`config.mk`:
```
export PLATFORM = asap7
export DESIGN_NAME = bus_select_decoder_5_32
export DESIGN_NICKNAME = d
export VERILOG_FILES = /design/src/rtl/bus_select_decoder_5_32_pkg.sv /design/src/rtl/bus_select_decoder_5_32_onehot.sv /design/src/rtl/bus_select_decoder_5_32.sv
export SDC_FILE = /design/constraint.sdc
export NUM_CORES = 1
export LEC_CHECK = 0
export CORE_MARGIN = 1
export CORE_UTILIZATION = 45
export CORNER = BC
export DETAILED_ROUTE_END_ITERATION = 16
export DONT_BUFFER_PORTS = 1
export HOLD_SLACK_MARGIN = 15.0
export PLACE_DENSITY_LB_ADDON = 0.1
export SLEW_MARGIN = 30
export SYNTH_ARGS = -nofsm -noshare
export SYNTH_HDL_FRONTEND = slang
export SYNTH_HIERARCHICAL = 1
export SYNTH_MINIMUM_KEEP_SIZE = 0
export SYNTH_SLANG_ARGS = --single-unit
```
`constraint.sdc`:
```
# times in ps, capacitances in fF
create_clock -name clk -period 740 [get_ports clk]
set_input_delay 74 -clock clk [delete_from_list [all_inputs] [get_ports clk]]
set_output_delay 74 -clock clk [all_outputs]
set_load 0.5 [all_outputs]
```
`src/rtl/bus_select_decoder_5_32_pkg.sv`:
```
// Shared definitions for the datapath bus-source select path: source codes,
// decoder state encoding and the legal-code lookup.
package cpu_bus_pkg;

    localparam int CODE_W = 5;
    localparam int EN_W   = 32;

    typedef logic [CODE_W-1:0] bus_code_t;

    localparam bus_code_t CODE_R0     = 5'h00;
    localparam bus_code_t CODE_R1     = 5'h01;
    localparam bus_code_t CODE_R2     = 5'h02;
    localparam bus_code_t CODE_R3     = 5'h03;
    localparam bus_code_t CODE_R4     = 5'h04;
    localparam bus_code_t CODE_R5     = 5'h05;
    localparam bus_code_t CODE_R6     = 5'h06;
    localparam bus_code_t CODE_R7     = 5'h07;
    localparam bus_code_t CODE_R8     = 5'h08;
    localparam bus_code_t CODE_R9     = 5'h09;
    localparam bus_code_t CODE_R10    = 5'h0A;
    localparam bus_code_t CODE_R11    = 5'h0B;
    localparam bus_code_t CODE_R12    = 5'h0C;
    localparam bus_code_t CODE_R13    = 5'h0D;
    localparam bus_code_t CODE_R14    = 5'h0E;
    localparam bus_code_t CODE_R15    = 5'h0F;
    localparam bus_code_t CODE_HI     = 5'h10;
    localparam bus_code_t CODE_LO     = 5'h11;
    localparam bus_code_t CODE_ZHI    = 5'h12;
    localparam bus_code_t CODE_ZLO    = 5'h13;
    localparam bus_code_t CODE_PC     = 5'h15;
    localparam bus_code_t CODE_MDR    = 5'h16;
    localparam bus_code_t CODE_INPORT = 5'h17;
    localparam bus_code_t CODE_C      = 5'h19;
    localparam bus_code_t CODE_SPARE  = 5'h1A;

    // One bit per code; a set bit means that code has a drive-enable line.
    // Reserved: 0x14, 0x18, 0x1B..0x1F.
    localparam logic [EN_W-1:0] LEGAL_MASK =
        (32'h1 << CODE_HI)  | (32'h1 << CODE_LO)  | (32'h1 << CODE_ZHI) |
        (32'h1 << CODE_ZLO) | (32'h1 << CODE_PC)  | (32'h1 << CODE_MDR) |
        (32'h1 << CODE_INPORT) | (32'h1 << CODE_C) | (32'h1 << CODE_SPARE) |
        32'h0000_FFFF;

    typedef enum logic [1:0] {
        IDLE  = 2'd0,
        DRIVE = 2'd1,
        TURN  = 2'd2
    } state_t;

    function automatic logic is_legal_code(input bus_code_t code);
        return LEGAL_MASK[code];
    endfunction

endpackage

```
`src/rtl/bus_select_decoder_5_32_onehot.sv`:
```
// Combinational 5-bit bus source code to 32-line one-hot decode.
// Reserved codes produce an all-zero field with legal=0.
module bus_select_onehot (
    input  logic [4:0]  code,
    output logic [31:0] onehot,
    output logic        legal
);
    import cpu_bus_pkg::*;

    // Decode code to its enable line, suppressing reserved codes.
    always_comb begin
        legal  = is_legal_code(code);
        onehot = '0;
        if (legal) begin
            onehot[code] = 1'b1;
        end
    end

endmodule

```
`src/rtl/bus_select_decoder_5_32.sv`:
```
// Registered bus source select with break-before-make turnaround.
// The drop-bus input is named bus_release because "release" is a reserved
// word in SystemVerilog.
//
//  state | meaning
//  IDLE  | no source driving, requests accepted
//  DRIVE | one source enabled (active_code), requests accepted
//  TURN  | all enables low for TURN_CYCLES before the pending source drives
module bus_select_decoder_5_32 #(
    parameter int unsigned TURN_CYCLES = 1
) (
    input  logic        clk,
    input  logic        clr,
    input  logic [4:0]  code,
    input  logic        code_valid,
    input  logic        bus_release,
    output logic [31:0] drive_en,
    output logic [4:0]  active_code,
    output logic        drive_active,
    output logic        code_ready,
    output logic        bad_code
);
    import cpu_bus_pkg::*;

    localparam logic [2:0] TURN_LOAD = 3'(TURN_CYCLES);

    state_t      state;
    logic [4:0]  pend_code;
    logic [2:0]  turn_cnt;
    logic [4:0]  dec_code;
    logic [31:0] dec_onehot;
    logic        dec_legal;

    // One shared decoder: the pending code is decoded while turning, the
    // incoming request otherwise (requests are not accepted during TURN).
    assign dec_code   = (state == TURN) ? pend_code : code;
    assign code_ready = (state != TURN);

    bus_select_onehot u_onehot (
        .code   (dec_code),
        .onehot (dec_onehot),
        .legal  (dec_legal)
    );

    // Sequencing FSM with registered enable outputs.
    always_ff @(posedge clk) begin
        if (clr) begin
            state        <= IDLE;
            drive_en     <= '0;
            active_code  <= '0;
            drive_active <= 1'b0;
            bad_code     <= 1'b0;
            pend_code    <= '0;
            turn_cnt     <= '0;
        end else begin
            bad_code <= 1'b0;
            case (state)
                IDLE: begin
                    if (code_valid) begin
                        if (dec_legal) begin
                            state        <= DRIVE;
                            drive_en     <= dec_onehot;
                            drive_active <= 1'b1;
                            active_code  <= code;
                        end else begin
                            bad_code <= 1'b1;
                        end
                    end
                end
                DRIVE: begin
                    // A request takes priority over a simultaneous release.
                    if (code_valid) begin
                        if (!dec_legal) begin
                            bad_code <= 1'b1;
                        end else if (code != active_code) begin
                            if (TURN_CYCLES == 0) begin
                                drive_en    <= dec_onehot;
                                active_code <= code;
                            end else begin
                                state        <= TURN;
                                drive_en     <= '0;
                                drive_active <= 1'b0;
                                active_code  <= '0;
                                pend_code    <= code;
                                turn_cnt     <= TURN_LOAD;
                            end
                        end
                    end else if (bus_release) begin
                        state        <= IDLE;
                        drive_en     <= '0;
                        drive_active <= 1'b0;
                        active_code  <= '0;
                    end
                end
                TURN: begin
                    if (bus_release) begin
                        state     <= IDLE;
                        pend_code <= '0;
                        turn_cnt  <= '0;
                    end else if (turn_cnt == 3'd1) begin
                        state        <= DRIVE;
                        drive_en     <= dec_onehot;
                        drive_active <= 1'b1;
                        active_code  <= pend_code;
                        turn_cnt     <= '0;
                    end else begin
                        turn_cnt <= turn_cnt - 3'd1;
                    end
                end
                default: begin
                    state        <= IDLE;
                    drive_en     <= '0;
                    drive_active <= 1'b0;
                    active_code  <= '0;
                    pend_code    <= '0;
                    turn_cnt     <= '0;
                end
            endcase
        end
    end

endmodule
```
==> results of run 1 <==
[stage by stage]
stage,hold WS [ps],area [um2]
after global routing,19.8,43.7
after floorplan,47.5,44.4
after CTS,21.8,43.7
after global placement,49.0,43.1
after detailed placement,48.9,43.1
final,23.0,43.7
[worst max-delay path, stage by stage, from the launching register on]
cell	delay, ps
DFFHQNx1_ASAP7_75t_R	110
AND2x2_ASAP7_75t_R	43
INVx1_ASAP7_75t_R	34
NOR2x1_ASAP7_75t_R	13
AO21x1_ASAP7_75t_R	41
NAND2x2_ASAP7_75t_R	26
AOI211x1_ASAP7_75t_R	25
NOR2x2_ASAP7_75t_R	13
NAND2x1_ASAP7_75t_R	10
AO32x2_ASAP7_75t_R	56
NOR2x2_ASAP7_75t_R	60
AO21x2_ASAP7_75t_R	24
[flip-flops by register name (all words and copies together), names as in the netlist]
signal	flops
drive_en	32
active_code	5
pend_code	5
turn_cnt	3
state	2
bad_code	1
drive_active	1
[path summary, 6_finish.rpt]
| path | to | slack (ps) | depth (start not counted) |
|---|---|---|---|
| setup reg to reg | active_code[4]$_SDFFE_PP0P_ | 245 | 11 |
| hold reg to reg | turn_cnt[1]$_SDFFE_PP0P_ | 50 | 2 |
| setup / recovery | active_code[4]$_SDFFE_PP0P_ | 245 | 11 |
| hold / removal | turn_cnt[1]$_SDFFE_PP0P_ | 23 | 1 |
[cell usage in the layout (no fill, tap or decap), drive strengths merged]
master / n
NAND2: 14
BUF: 8
INV: 56
OR4: 2
AND2: 15
NOR2: 28
OR3: 7
AO22: 1
XOR2: 1
AO32: 3
OA21: 2
AOI211: 1
AND5: 2
AND3: 42
AND4: 8
TIELO: 7
OA22: 2
OR2: 3
AOI22: 2
OA211: 46
AOI21: 5
DFFHQN: 49
AO21: 50
NAND3: 1
[cells by family after synthesis]
logic type,count (synthesis)
and+or+nand+nor,122
AOI/OAI and AO/OA,112
buffers and inverters,93
xor gates and xnor gates,1
other,1
DFF,49
[final cells by class]
type,count,share of cell area
inverter,55,0.0581
timing repair buffer,1,0.00200
tap,72,0.0480
tie,7,0.00701
clock buffer,7,0.0127
multi-input combinational,235,0.544
sequential,49,0.327
clock inverter,1,0.00167
[power groups by stage]
| stage | Clock, mW | Sequential, mW | Combinational, mW |
|---|---|---|---|
| floorplan | 0 | 0.113 | 0.0494 |
| global placement | 0 | 0.116 | 0.0413 |
| detailed placement | 0 | 0.116 | 0.0415 |
| CTS | 0.0485 | 0.113 | 0.0416 |
| global route | 0.0512 | 0.113 | 0.0438 |
| finish | 0.0478 | 0.113 | 0.0414 |
[routing by layer]
layer,wire (um),part of all wire,GRT usage,vias to the layer above
M1,-,-,-,1230
M7,0,0,0,-
M3,391,0.46,0.139,165
M5,27,0.032,0.0174,0
M6,0,0,0,0
M2,348,0.41,0.182,1648
M4,83,0.098,0.0312,32
==> impl_results.html, run 1 <==
<table>
<tr><th>Metric</th><th>Value</th></tr>
<tr><th colspan="2">Floorplanning</th></tr>
<tr><td>Core Region</td><td>around 96 um2</td></tr>
<tr><td>Site Rows</td><td>36</td></tr>
<tr><td>Overall die height</td><td>11.9 um</td></tr>
<tr><td>Number of top-level pins</td><td>49</td></tr>
<tr><td>Horizontal die dimension</td><td>11.9 um</td></tr>
<tr><td>Full die area</td><td>142 um2</td></tr>
<tr><td>Initial standard-cell utilization of the core</td><td>0.462</td></tr>
<tr><th colspan="2">Detailed routing</th></tr>
<tr><td>DRT antenna net count</td><td>0</td></tr>
<tr><td>Post-detailed-route DRC marker count</td><td>0</td></tr>
<tr><td>Routed Wire Length</td><td>850 um</td></tr>
<tr><td>Total number of vias</td><td>approximately 3100</td></tr>
<tr><td>Number of design-rule violations left by the first detailed-router iteration</td><td>206</td></tr>
<tr><td>Number of detailed-routing iterations run before antenna repair</td><td>3</td></tr>
<tr><td>Routed length per instance</td><td>1.99 um</td></tr>
<tr><td>Via-per-instance ratio</td><td>7.20</td></tr>
<tr><th colspan="2">Outcome</th></tr>
<tr><td>Result of the run</td><td>finished, final reports clean</td></tr>
<tr><th colspan="2">Place</th></tr>
<tr><td>HPWL after detailed placement</td><td>slightly below 600 um</td></tr>
<tr><td>Worst Setup Slack post-DPL</td><td>251 ps</td></tr>
<tr><td>Number of port buffers</td><td>0</td></tr>
<tr><td>Final weighted congestion of routability-driven global placement</td><td>0.553</td></tr>
<tr><td>Number of placed instances, taps included</td><td>419</td></tr>
<tr><th colspan="2">Synthesis</th></tr>
<tr><td>Fraction of the mapped netlist area in simple logic gates</td><td>0.265</td></tr>
<tr><td>Combinational family with the most area after synthesis</td><td>compound AO/OA/AOI/OAI gates</td></tr>
<tr><td>Yosys top cell by area</td><td>DFFHQNx1_ASAP7_75t_R</td></tr>
<tr><td>Mapped Cells</td><td>378</td></tr>
<tr><td>Average size of a mapped cell</td><td>0.117 um2</td></tr>
<tr><td>Share of the synthesized area in the top cell type</td><td>0.324</td></tr>
<tr><td>Sequential cell area fraction in the yosys report</td><td>0.324</td></tr>
<tr><td>Most frequent cells after synthesis</td><td>DFFHQNx1_ASAP7_75t_R (49), INVx1_ASAP7_75t_R (49), OA211x2_ASAP7_75t_R (46)</td></tr>
<tr><td>Share of the synthesized area in compound gates (AO/OA/AOI/OAI)</td><td>0.271</td></tr>
<tr><td>Post-Syn Area</td><td>44.1 um2</td></tr>
<tr><td>Async set-reset flop share out of synthesis</td><td>0</td></tr>
<tr><td>Flip-flop cell with the highest count after synthesis</td><td>DFFHQNx1_ASAP7_75t_R</td></tr>
<tr><td>Xor/xnor cell area share of the yosys netlist</td><td>0.00364</td></tr>
<tr><td>Count of yosys warnings during synthesis</td><td>33</td></tr>
<tr><td>Synthesized-area fraction occupied by adder cells</td><td>0</td></tr>
<tr><td>Count of different cell masters after synthesis</td><td>38</td></tr>
<tr><td>Post-synthesis register bit count</td><td>49</td></tr>
<tr><td>Top cells by area in the synthesized netlist</td><td>DFFHQNx1_ASAP7_75t_R (32%), OA211x2_ASAP7_75t_R (12%), AND3x1_ASAP7_75t_R (7.9%), AO21x1_ASAP7_75t_R (7.9%), NOR2x1_ASAP7_75t_R (5.2%)</td></tr>
<tr><th colspan="2">Critical path</th></tr>
<tr><td>Crit path capture type</td><td>register</td></tr>
<tr><td>Arrival @ worst endpoint</td><td>529 ps</td></tr>
<tr><td>Worst endpoint required time</td><td>774 ps</td></tr>
<tr><td>Worst setup path startpoint</td><td>state[0]$_SDFFE_PP0P_</td></tr>
<tr><td>Top fanout value on the critical path</td><td>39</td></tr>
<tr><td>Crit Reg-Reg Startpoint</td><td>state[0]$_SDFFE_PP0P_</td></tr>
<tr><td>Critical path launch point type</td><td>register</td></tr>
<tr><td>Kind of critical path</td><td>register to register</td></tr>
<tr><th colspan="2">Cells and area</th></tr>
<tr><td>Layout area overhead</td><td>-0.893%</td></tr>
<tr><td>Ratio of cells with drive above 1 in the final layout</td><td>0.296</td></tr>
<tr><td>Count of antenna diodes in the layout</td><td>0</td></tr>
<tr><td>Number of standard cells in the layout, taps in and fillers out</td><td>427</td></tr>
<tr><td>Total area of multi-input combinational cells</td><td>23.8 um2</td></tr>
<tr><td>FF+latch area</td><td>approximately 14 um2</td></tr>
<tr><td>Final-stage net count</td><td>363</td></tr>
<tr><td>Fin util</td><td>0.457</td></tr>
<tr><td>Layout fillers</td><td>528</td></tr>
<tr><th colspan="2">Global route</th></tr>
<tr><td>Total gr overflow</td><td>0</td></tr>
<tr><td>Pin count of the biggest net entering global routing</td><td>76</td></tr>
<tr><td>All-layer global routing usage</td><td>0.0753</td></tr>
<tr><td>Number of global-route vias before repair</td><td>2674</td></tr>
<tr><td>Wire length of the first global-routing pass</td><td>1360 um</td></tr>
<tr><th colspan="2">STA</th></tr>
<tr><td>Unrepaired setup endpoints after global routing</td><td>no</td></tr>
<tr><td>Count of final setup violators</td><td>0</td></tr>
<tr><td>Worst slew pin tran</td><td>193 ps</td></tr>
<tr><td>Period Utilization, post-route</td><td>0.669</td></tr>
<tr><td>Final-report max-slew violation count</td><td>0</td></tr>
<tr><td>Final period demand of the worst path</td><td>495 ps</td></tr>
<tr><td>Worst Clk Skew</td><td>between 5 and 6 ps</td></tr>
<tr><td>Setup ws final</td><td>~250 ps</td></tr>
<tr><td>Rel. slew slack</td><td>0.398</td></tr>
<tr><td>Max Freq</td><td>2.02 GHz</td></tr>
<tr><td>Setup Total Neg Slack</td><td>0 ps</td></tr>
<tr><td>Endpoints failing hold</td><td>0</td></tr>
<tr><th colspan="2">Clocking</th></tr>
<tr><td>Number of hold-repair buffers added at the cts stage</td><td>0</td></tr>
<tr><td>Clock transition time at the flip-flop clock pins of the worst setup and hold paths</td><td>roughly 33 ps</td></tr>
<tr><td>CTS tree</td><td>done</td></tr>
<tr><td>Number of CTS-inserted buffers</td><td>5</td></tr>
<tr><td>Htree depth</td><td>2</td></tr>
<tr><td>Clock Tree Root</td><td>BUFx2_ASAP7_75t_R</td></tr>
<tr><td>Post-cts sizing count</td><td>0</td></tr>
<tr><td>Number of buffers on the longest clock path</td><td>2</td></tr>
<tr><td>Clock sink total</td><td>49</td></tr>
<tr><td>Worst-skew pair later-pin latency</td><td>43 ps</td></tr>
<tr><td>Post-CTS setup buffer count</td><td>0</td></tr>
<tr><th colspan="2">Power and ir drop</th></tr>
<tr><td>Sequential power share</td><td>0.558</td></tr>
<tr><td>Internal Dissipation</td><td>0.138 mW</td></tr>
<tr><td>Clock network fraction of design power</td><td>0.237</td></tr>
<tr><td>Share of total power in combinational logic</td><td>0.205</td></tr>
<tr><td>Worst supply voltage drop on vdd</td><td>approximately 1.3 mV</td></tr>
<tr><td>Sw power</td><td>between 0.06 and 0.07 mW</td></tr>
<tr><td>Leak pwr</td><td>roughly 28 nW</td></tr>
<tr><td>Areal power density over the cells</td><td>4620 nW/um2</td></tr>
<tr><td>Switching portion of total power</td><td>0.318</td></tr>
<tr><td>Sum of internal, switching and leakage power</td><td>0.202 mW</td></tr>
<tr><th colspan="2">Worst hold path</th></tr>
<tr><td>Hold Crit Class</td><td>input pin to register</td></tr>
<tr><td>Start point of the worst min-delay path</td><td>clr</td></tr>
<tr><th colspan="2">Job</th></tr>
<tr><td>Max-cap violation count</td><td>0</td></tr>
</table>
Note: power is estimated with default switching activity, not from simulation.
==> run 2, diff against run 1 <==
clock period = 492 ps   (was 740 ps; I/O delays follow)
==> impl_results.html, run 2 (same netlist as run 1, synthesis figures left out) <==
<table>
<tr><th>Metric</th><th>Value</th></tr>
<tr><th colspan="2">Outcome</th></tr>
<tr><td>Result of the run</td><td>finished, final reports clean</td></tr>
<tr><th colspan="2">STA</th></tr>
<tr><td>Setup ws final</td><td>74.9 ps (-170 ps)</td></tr>
<tr><td>Rel. slew slack</td><td>0.347 (-0.0504)</td></tr>
<tr><td>Endpoints failing hold</td><td>0 (unchanged)</td></tr>
<tr><td>Final-report max-slew violation count</td><td>0 (unchanged)</td></tr>
<tr><td>Count of final setup violators</td><td>0 (unchanged)</td></tr>
<tr><td>Period Utilization, post-route</td><td>0.848 (+0.179)</td></tr>
<tr><td>Unrepaired setup endpoints after global routing</td><td>no</td></tr>
<tr><td>Final period demand of the worst path</td><td>417 ps (-77.8 ps)</td></tr>
<tr><td>Worst Clk Skew</td><td>5.27 ps (-0.415 ps)</td></tr>
<tr><td>Max Freq</td><td>2.40 GHz (+19%)</td></tr>
<tr><td>Setup Total Neg Slack</td><td>0 ps (unchanged)</td></tr>
<tr><td>Worst slew pin tran</td><td>209 ps (+16.1 ps)</td></tr>
<tr><th colspan="2">Critical path</th></tr>
<tr><td>Kind of critical path</td><td>register to register</td></tr>
<tr><td>Cell count of the worst reg-to-reg path</td><td>13 (+2)</td></tr>
<tr><td>Top fanout value on the critical path</td><td>38 (-2.6%)</td></tr>
<tr><td>Arrival @ worst endpoint</td><td>459 ps (-70 ps)</td></tr>
<tr><td>Endpoint of the most critical setup path</td><td>drive_active$_SDFFE_PP0P_</td></tr>
<tr><td>Worst setup path startpoint</td><td>state[1]$_SDFFE_PP0P_</td></tr>
<tr><td>Worst endpoint required time</td><td>534 ps (-240 ps)</td></tr>
<tr><td>Crit path capture type</td><td>register</td></tr>
<tr><td>Crit Reg-Reg Startpoint</td><td>state[1]$_SDFFE_PP0P_</td></tr>
<tr><td>Internal reg-to-reg setup slack</td><td>75 ps (-170 ps)</td></tr>
<tr><td>Critical path launch point type</td><td>register</td></tr>
<tr><td>Capture instance of the worst register-to-register path</td><td>drive_active$_SDFFE_PP0P_</td></tr>
<tr><th colspan="2">Detailed routing</th></tr>
<tr><td>Post-detailed-route DRC marker count</td><td>0 (unchanged)</td></tr>
<tr><td>Number of detailed-routing iterations run before antenna repair</td><td>2 (-1)</td></tr>
<tr><td>DRT antenna net count</td><td>0 (unchanged)</td></tr>
<tr><td>Routed Wire Length</td><td>901 um (+6.0%)</td></tr>
<tr><td>M4 layer wire length in the routed design</td><td>86 um (+3.6%)</td></tr>
<tr><td>Number of design-rule violations left by the first detailed-router iteration</td><td>68 (-67%)</td></tr>
<tr><td>Routed length on M3</td><td>421 um (+7.7%)</td></tr>
<tr><td>Wire length on M2</td><td>367 um (+5.5%)</td></tr>
<tr><td>Total number of vias</td><td>3155 (+2.6%)</td></tr>
<tr><td>Via-per-instance ratio</td><td>7.20 (about the same)</td></tr>
<tr><td>Routed length per instance</td><td>2.06 um (+3.3%)</td></tr>
<tr><th colspan="2">Power and ir drop</th></tr>
<tr><td>Areal power density over the cells</td><td>7390 nW/um2 (+60%)</td></tr>
<tr><td>Worst supply voltage drop on vdd</td><td>2.19 mV (+69%)</td></tr>
<tr><td>Sum of internal, switching and leakage power</td><td>0.332 mW (+64%)</td></tr>
<tr><td>Leak pwr</td><td>29.3 nW (+3.4%)</td></tr>
<tr><td>Share of total power in combinational logic</td><td>0.214 (+0.009)</td></tr>
<tr><td>Sequential power share</td><td>0.496 (-0.062)</td></tr>
<tr><td>Switching portion of total power</td><td>0.299 (-0.0190)</td></tr>
<tr><td>Internal Dissipation</td><td>0.233 mW (+69%)</td></tr>
<tr><td>Clock network fraction of design power</td><td>0.290 (+0.053)</td></tr>
<tr><td>Sw power</td><td>0.0990 mW (+55%)</td></tr>
<tr><th colspan="2">Clocking</th></tr>
<tr><td>Clock transition time at the flip-flop clock pins of the worst setup and hold paths</td><td>34 ps (about the same)</td></tr>
<tr><td>Clock sink total</td><td>49 (unchanged)</td></tr>
<tr><td>Number of buffers on the longest clock path</td><td>2 (unchanged)</td></tr>
<tr><td>Number of CTS-inserted buffers</td><td>5 (unchanged)</td></tr>
<tr><td>Clock Tree Root</td><td>BUFx2_ASAP7_75t_R</td></tr>
<tr><td>CTS tree</td><td>done</td></tr>
<tr><td>Worst-skew pair later-pin latency</td><td>44 ps (about the same)</td></tr>
<tr><td>Htree depth</td><td>2 (unchanged)</td></tr>
<tr><td>Post-CTS setup buffer count</td><td>0 (unchanged)</td></tr>
<tr><th colspan="2">Cells and area</th></tr>
<tr><td>Layout area overhead</td><td>1.72%</td></tr>
<tr><td>Register containing the most flip-flops in the final layout</td><td>drive_en</td></tr>
<tr><td>Largest registers ranked by flip-flop count</td><td>drive_en (32), active_code (5), pend_code (5)</td></tr>
<tr><td>Count of antenna diodes in the layout</td><td>0 (unchanged)</td></tr>
<tr><td>Ratio of cells with drive above 1 in the final layout</td><td>0.317 (+0.0212)</td></tr>
<tr><td>Flip-flop count of the largest register, all copies and words added</td><td>32 (unchanged)</td></tr>
<tr><td>Most frequent cells in the layout</td><td>INVx1_ASAP7_75t_R (49), DFFHQNx1_ASAP7_75t_R (49), OA211x2_ASAP7_75t_R (46)</td></tr>
<tr><td>Number of standard cells in the layout, taps in and fillers out</td><td>438 (+2.6%)</td></tr>
<tr><td>Final instance area</td><td>44.8 um2 (+2.6%)</td></tr>
<tr><td>Final-stage net count</td><td>374 (+3.0%)</td></tr>
<tr><th colspan="2">Place</th></tr>
<tr><td>Number of port buffers</td><td>0 (unchanged)</td></tr>
<tr><td>Placed Area</td><td>43.2 um2 (+0.41%)</td></tr>
<tr><td>Final weighted congestion of routability-driven global placement</td><td>0.528 (-4.6%)</td></tr>
<tr><td>Number of placed instances, taps included</td><td>421 (+0.48%)</td></tr>
<tr><td>HPWL after detailed placement</td><td>604 um (+2.0%)</td></tr>
<tr><td>Worst Setup Slack post-DPL</td><td>90.5 ps (-161 ps)</td></tr>
<tr><th colspan="2">Floorplanning</th></tr>
<tr><td>Full die area</td><td>142 um2 (unchanged)</td></tr>
<tr><td>Number of top-level pins</td><td>49 (unchanged)</td></tr>
<tr><td>Horizontal die dimension</td><td>11.9 um (unchanged)</td></tr>
<tr><td>Overall die height</td><td>11.9 um (unchanged)</td></tr>
<tr><td>Core Region</td><td>95.5 um2 (unchanged)</td></tr>
<tr><td>Site Rows</td><td>36 (unchanged)</td></tr>
<tr><td>Initial standard-cell utilization of the core</td><td>0.462 (unchanged)</td></tr>
<tr><th colspan="2">Global route</th></tr>
<tr><td>Wire length of the first global-routing pass</td><td>1410 um (+3.4%)</td></tr>
<tr><td>All-layer global routing usage</td><td>0.0784 (+0.00316)</td></tr>
<tr><td>Total gr overflow</td><td>0 (unchanged)</td></tr>
<tr><td>Number of global-route vias before repair</td><td>2817 (+5.3%)</td></tr>
<tr><td>Pin count of the biggest net entering global routing</td><td>45 (-41%)</td></tr>
<tr><th colspan="2">Worst hold path</th></tr>
<tr><td>Hold Crit Class</td><td>input pin to register</td></tr>
<tr><th colspan="2">Job</th></tr>
<tr><td>Max-cap violation count</td><td>0 (unchanged)</td></tr>
</table>
[run 2: worst min path at each step]
stage | start | endpoint | slack (ps) | cells after the start
2_1_floorplan | turn_cnt[1]$_SDFFE_PP0P_ | turn_cnt[1]$_SDFFE_PP0P_ | 48 | 2
3_3_place_gp | clr | turn_cnt[1]$_SDFFE_PP0P_ | 45 | 1
3_5_place_dp | clr | turn_cnt[1]$_SDFFE_PP0P_ | 45 | 1
4_1_cts | code_valid | bad_code$_SDFF_PP0_ | 16 | 2
5_1_grt | code_valid | state[1]$_SDFFE_PP0P_ | 19 | 3
6_report | code_valid | state[1]$_SDFFE_PP0P_ | 19 | 3
[run 2: layer usage]
layer | global-route usage | share of wire | up-vias
M3 | 0.151 | 0.47 | 189
M6 | 0 | 0 | 0
M5 | 0.0207 | 0.028 | 0
M1 | - | - | 1252
M7 | 0 | 0 | -
M2 | 0.182 | 0.41 | 1678
M4 | 0.0304 | 0.095 | 36
[run 2: area by class of cell]
| class | count | area, um2 |
|---|---|---|
| multi-input cells | 235 | 23.8 |
| fillers | 522 | 50.7 |
| tie cells | 7 | 0.306 |
| inverters | 55 | 2.54 |
| clock buffers | 8 | 0.948 |
| repair buffers | 12 | 0.919 |
| flip-flops and latches | 49 | 14.3 |
| well taps | 72 | 2.10 |
[run 2: power groups by stage]
stage               Sequential [mW]  Clock [mW]  Combinational (mW)
floorplan                     0.169           0              0.0743
global placement              0.170           0              0.0689
detailed placement            0.170           0              0.0688
CTS                           0.164      0.0974              0.0712
global route                  0.165       0.102              0.0749
finish                        0.164      0.0961              0.0711
[run 2: critical path, cell delays in order (launching register included)]
cell	delay (ps)
DFFHQNx1_ASAP7_75t_R	63
INVx2_ASAP7_75t_R	29
AND2x2_ASAP7_75t_R	24
INVx1_ASAP7_75t_R	32
NOR2x1_ASAP7_75t_R	13
AO21x1_ASAP7_75t_R	41
NAND2x2_ASAP7_75t_R	27
AOI211x1_ASAP7_75t_R	25
NOR2x2_ASAP7_75t_R	13
NAND2x1_ASAP7_75t_R	11
AO32x2_ASAP7_75t_R	32
BUFx3_ASAP7_75t_R	26
OA211x2_ASAP7_75t_R	35
AO21x2_ASAP7_75t_R	18
[run 2: metrics by stage]
step / hold slack [ps] / utilization
floorplan: 47.5 / -
global placement: 45.0 / 0.453
detailed placement: 45.0 / 0.453
CTS: 16.0 / 0.469
global route: 19.0 / 0.469
finish: 19.5 / 0.469
[run 2: timing repair]
action	in CTS	in global routing
resized for setup	0	0
endpoints found under the hold margin	9	1
hold buffers	8	1
==> run 3, diff against run 2 <==
clock period = 400 ps   (was 492 ps; I/O delays follow)
==> impl_results.html, run 3 (same netlist as run 1, synthesis figures left out) <==
<table>
<tr><th>Metric</th><th>Value</th></tr>
<tr><th colspan="2">Detailed routing</th></tr>
<tr><td>Routed length on M3</td><td>433 um (+2.9%)</td></tr>
<tr><td>Number of design-rule violations left by the first detailed-router iteration</td><td>134 (+97%)</td></tr>
<tr><td>Wire length on M2</td><td>368 um (+0.27%)</td></tr>
<tr><td>Via-per-instance ratio</td><td>7.21 (about the same)</td></tr>
<tr><td>Total number of vias</td><td>3200 (+1.4%)</td></tr>
<tr><td>Number of detailed-routing iterations run before antenna repair</td><td>4 (+2)</td></tr>
<tr><td>Routed Wire Length</td><td>911 um (+1.1%)</td></tr>
<tr><td>DRT antenna net count</td><td>0 (unchanged)</td></tr>
<tr><td>Post-detailed-route DRC marker count</td><td>0 (unchanged)</td></tr>
<tr><td>Routed length per instance</td><td>2.05 um (-0.26%)</td></tr>
<tr><td>M4 layer wire length in the routed design</td><td>84 um (-2.3%)</td></tr>
<tr><th colspan="2">Power and ir drop</th></tr>
<tr><td>Sequential power share</td><td>0.517 (+0.021)</td></tr>
<tr><td>Sum of internal, switching and leakage power</td><td>0.391 mW (+18%)</td></tr>
<tr><td>Leak pwr</td><td>29.5 nW (+0.57%)</td></tr>
<tr><td>Clock network fraction of design power</td><td>0.255 (-0.035)</td></tr>
<tr><td>Worst supply voltage drop on vdd</td><td>2.79 mV (+27%)</td></tr>
<tr><td>Switching portion of total power</td><td>0.316 (+0.0175)</td></tr>
<tr><td>Share of total power in combinational logic</td><td>0.228 (+0.014)</td></tr>
<tr><td>Sw power</td><td>0.124 mW (+25%)</td></tr>
<tr><td>Areal power density over the cells</td><td>8670 nW/um2 (+17%)</td></tr>
<tr><td>Internal Dissipation</td><td>0.267 mW (+15%)</td></tr>
<tr><th colspan="2">Global route</th></tr>
<tr><td>Pin count of the biggest net entering global routing</td><td>46 (+2.2%)</td></tr>
<tr><td>Wire length of the first global-routing pass</td><td>1410 um (about the same)</td></tr>
<tr><td>Total gr overflow</td><td>0 (unchanged)</td></tr>
<tr><td>Number of global-route vias before repair</td><td>2822 (+0.18%)</td></tr>
<tr><td>All-layer global routing usage</td><td>0.0777 (-0.000763)</td></tr>
<tr><th colspan="2">Worst hold path</th></tr>
<tr><td>Hold Crit Class</td><td>input pin to register</td></tr>
<tr><th colspan="2">Critical path</th></tr>
<tr><td>Ordered cell list for the critical path</td><td>INVx2 &gt; AND2x2 &gt; INVx1 &gt; NOR2x1 &gt; AO21x1 &gt; NOR2x1 &gt; OA211x2 &gt; NOR2x2 &gt; NAND2x1 &gt; AO32x2 &gt; BUFx3 &gt; OA211x2 &gt; AO21x2</td></tr>
<tr><td>Critical Path Max Stage Delay</td><td>61 ps (-3 ps)</td></tr>
<tr><td>Crit path capture type</td><td>register</td></tr>
<tr><td>Arrival @ worst endpoint</td><td>426 ps (-33 ps)</td></tr>
<tr><td>Slowest cell on the critical path</td><td>DFFHQNx2_ASAP7_75t_R</td></tr>
<tr><td>Kind of critical path</td><td>register to register</td></tr>
<tr><td>Worst endpoint required time</td><td>441 ps (-92 ps)</td></tr>
<tr><td>Top fanout value on the critical path</td><td>38 (unchanged)</td></tr>
<tr><td>Critical path launch point type</td><td>register</td></tr>
<tr><th colspan="2">Floorplanning</th></tr>
<tr><td>Number of top-level pins</td><td>49 (unchanged)</td></tr>
<tr><td>Site Rows</td><td>36 (unchanged)</td></tr>
<tr><td>Core Region</td><td>95.5 um2 (unchanged)</td></tr>
<tr><td>Overall die height</td><td>11.9 um (unchanged)</td></tr>
<tr><td>Initial standard-cell utilization of the core</td><td>0.462 (unchanged)</td></tr>
<tr><td>Horizontal die dimension</td><td>11.9 um (unchanged)</td></tr>
<tr><td>Full die area</td><td>142 um2 (unchanged)</td></tr>
<tr><th colspan="2">Cells and area</th></tr>
<tr><td>Layout area overhead</td><td>2.31%</td></tr>
<tr><td>Fin util</td><td>0.472 (+0.00275)</td></tr>
<tr><td>Total area of multi-input combinational cells</td><td>23.8 um2 (unchanged)</td></tr>
<tr><td>Largest registers ranked by flip-flop count</td><td>drive_en (32), active_code (5), pend_code (5)</td></tr>
<tr><td>Most common cell after layout, fill and taps aside</td><td>INVx1_ASAP7_75t_R</td></tr>
<tr><td>Layout fillers</td><td>507 (-2.9%)</td></tr>
<tr><td>Count of antenna diodes in the layout</td><td>0 (unchanged)</td></tr>
<tr><td>Final-stage net count</td><td>380 (+1.6%)</td></tr>
<tr><td>Ratio of cells with drive above 1 in the final layout</td><td>0.331 (+0.0137)</td></tr>
<tr><td>Most frequent cells in the layout</td><td>INVx1_ASAP7_75t_R (49), DFFHQNx1_ASAP7_75t_R (48), OA211x2_ASAP7_75t_R (46)</td></tr>
<tr><td>Register containing the most flip-flops in the final layout</td><td>drive_en</td></tr>
<tr><td>Flip-flop count of the largest register, all copies and words added</td><td>32 (unchanged)</td></tr>
<tr><td>FF+latch area</td><td>14.3 um2 (+0.10%)</td></tr>
<tr><th colspan="2">Clocking</th></tr>
<tr><td>Worst-skew pair later-pin latency</td><td>43 ps (about the same)</td></tr>
<tr><td>CTS tree</td><td>done</td></tr>
<tr><td>Number of CTS-inserted buffers</td><td>5 (unchanged)</td></tr>
<tr><td>Clock transition time at the flip-flop clock pins of the worst setup and hold paths</td><td>35 ps (+2 ps)</td></tr>
<tr><td>Clock sink total</td><td>49 (unchanged)</td></tr>
<tr><td>Clock Tree Root</td><td>BUFx2_ASAP7_75t_R</td></tr>
<tr><td>Post-CTS setup buffer count</td><td>0 (unchanged)</td></tr>
<tr><td>Number of buffers on the longest clock path</td><td>2 (unchanged)</td></tr>
<tr><td>Htree depth</td><td>2 (unchanged)</td></tr>
<tr><th colspan="2">STA</th></tr>
<tr><td>Max Freq</td><td>2.60 GHz (+8.4%)</td></tr>
<tr><td>Period Utilization, post-route</td><td>0.962 (+0.114)</td></tr>
<tr><td>Worst slew pin tran</td><td>203 ps (-5.58 ps)</td></tr>
<tr><td>Count of final setup violators</td><td>0 (unchanged)</td></tr>
<tr><td>Worst Clk Skew</td><td>5.73 ps (+0.459 ps)</td></tr>
<tr><td>Endpoints failing hold</td><td>0 (unchanged)</td></tr>
<tr><td>Setup Total Neg Slack</td><td>0 ps (unchanged)</td></tr>
<tr><td>Unrepaired setup endpoints after global routing</td><td>no</td></tr>
<tr><td>Final period demand of the worst path</td><td>385 ps (-32.4 ps)</td></tr>
<tr><td>Final-report max-slew violation count</td><td>0 (unchanged)</td></tr>
<tr><td>Rel. slew slack</td><td>0.365 (+0.0174)</td></tr>
<tr><th colspan="2">Place</th></tr>
<tr><td>Final weighted congestion of routability-driven global placement</td><td>0.529 (+0.17%)</td></tr>
<tr><td>HPWL after detailed placement</td><td>600 um (-0.66%)</td></tr>
<tr><td>Number of port buffers</td><td>0 (unchanged)</td></tr>
<tr><th colspan="2">Job</th></tr>
<tr><td>Max-cap violation count</td><td>0 (unchanged)</td></tr>
<tr><th colspan="2">Outcome</th></tr>
<tr><td>Result of the run</td><td>finished, final reports clean</td></tr>
</table>
-- run 3: layout make-up --
cell class / count / share of cell area
well taps: 72 / 0.0465
tie cells: 7 / 0.00679
repair buffers: 18 / 0.0304
flip-flops and latches: 49 / 0.317
clock buffers: 6 / 0.0133
multi-input cells: 235 / 0.527
clock inverters: 2 / 0.00323
inverters: 55 / 0.0562
-- run 3: power groups by stage --
| stage | combinational (mW) | sequential, mW | clock, mW |
|---|---|---|---|
| finish | 0.0892 | 0.202 | 0.0997 |
| global route | 0.0937 | 0.203 | 0.107 |
| CTS | 0.0882 | 0.202 | 0.102 |
| detailed placement | 0.0850 | 0.209 | 0 |
| global placement | 0.0848 | 0.209 | 0 |
| floorplan | 0.0914 | 0.208 | 0 |
-- run 3: worst max-delay path: cells and delay by family (launching register included) --
kind,cells,cell delay [ps]
compound gates,5,160
simple gates,5,71
buf+inv,3,67
flops,1,61
-- run 3: metrics by stage --
stage	instances	setup slack (ps)	instance area (um2)	hold slack (ps)
after detailed placement	422	24.8	43.3	35.8
after CTS	440	25.7	44.8	15.4
after floorplan	384	73.0	44.4	40.1
after global routing	444	1.94	45.1	15.5
final	444	15.3	45.1	17.4
after global placement	422	29.4	43.3	35.8
-- run 3: repair_timing --
| item | CTS | global route |
|---|---|---|
| hold buffers | 10 | 4 |
| endpoints found under the hold margin | 9 | 7 |
| resized for setup | 0 | 1 |
| endpoints found under the setup margin | 0 | 11 |
-- run 3: worst paths after layout --
check,slack [ps],to,start,cells after the start
max reg2reg,15,drive_active$_SDFFE_PP0P_,state[1]$_SDFFE_PP0P_,13
min,17,pend_code[4]$_SDFFE_PP0P_,code[4],3
min reg2reg,51,turn_cnt[2]$_SDFFE_PP0P_,turn_cnt[2]$_SDFFE_PP0P_,2
max,15,drive_active$_SDFFE_PP0P_,state[1]$_SDFFE_PP0P_,13
-- run 3: routing by layer --
layer,GRT usage,share of wire
M2,0.178,0.40
M3,0.154,0.48
M4,0.0318,0.092
M5,0.0147,0.027
M6,0,0
M7,0,0
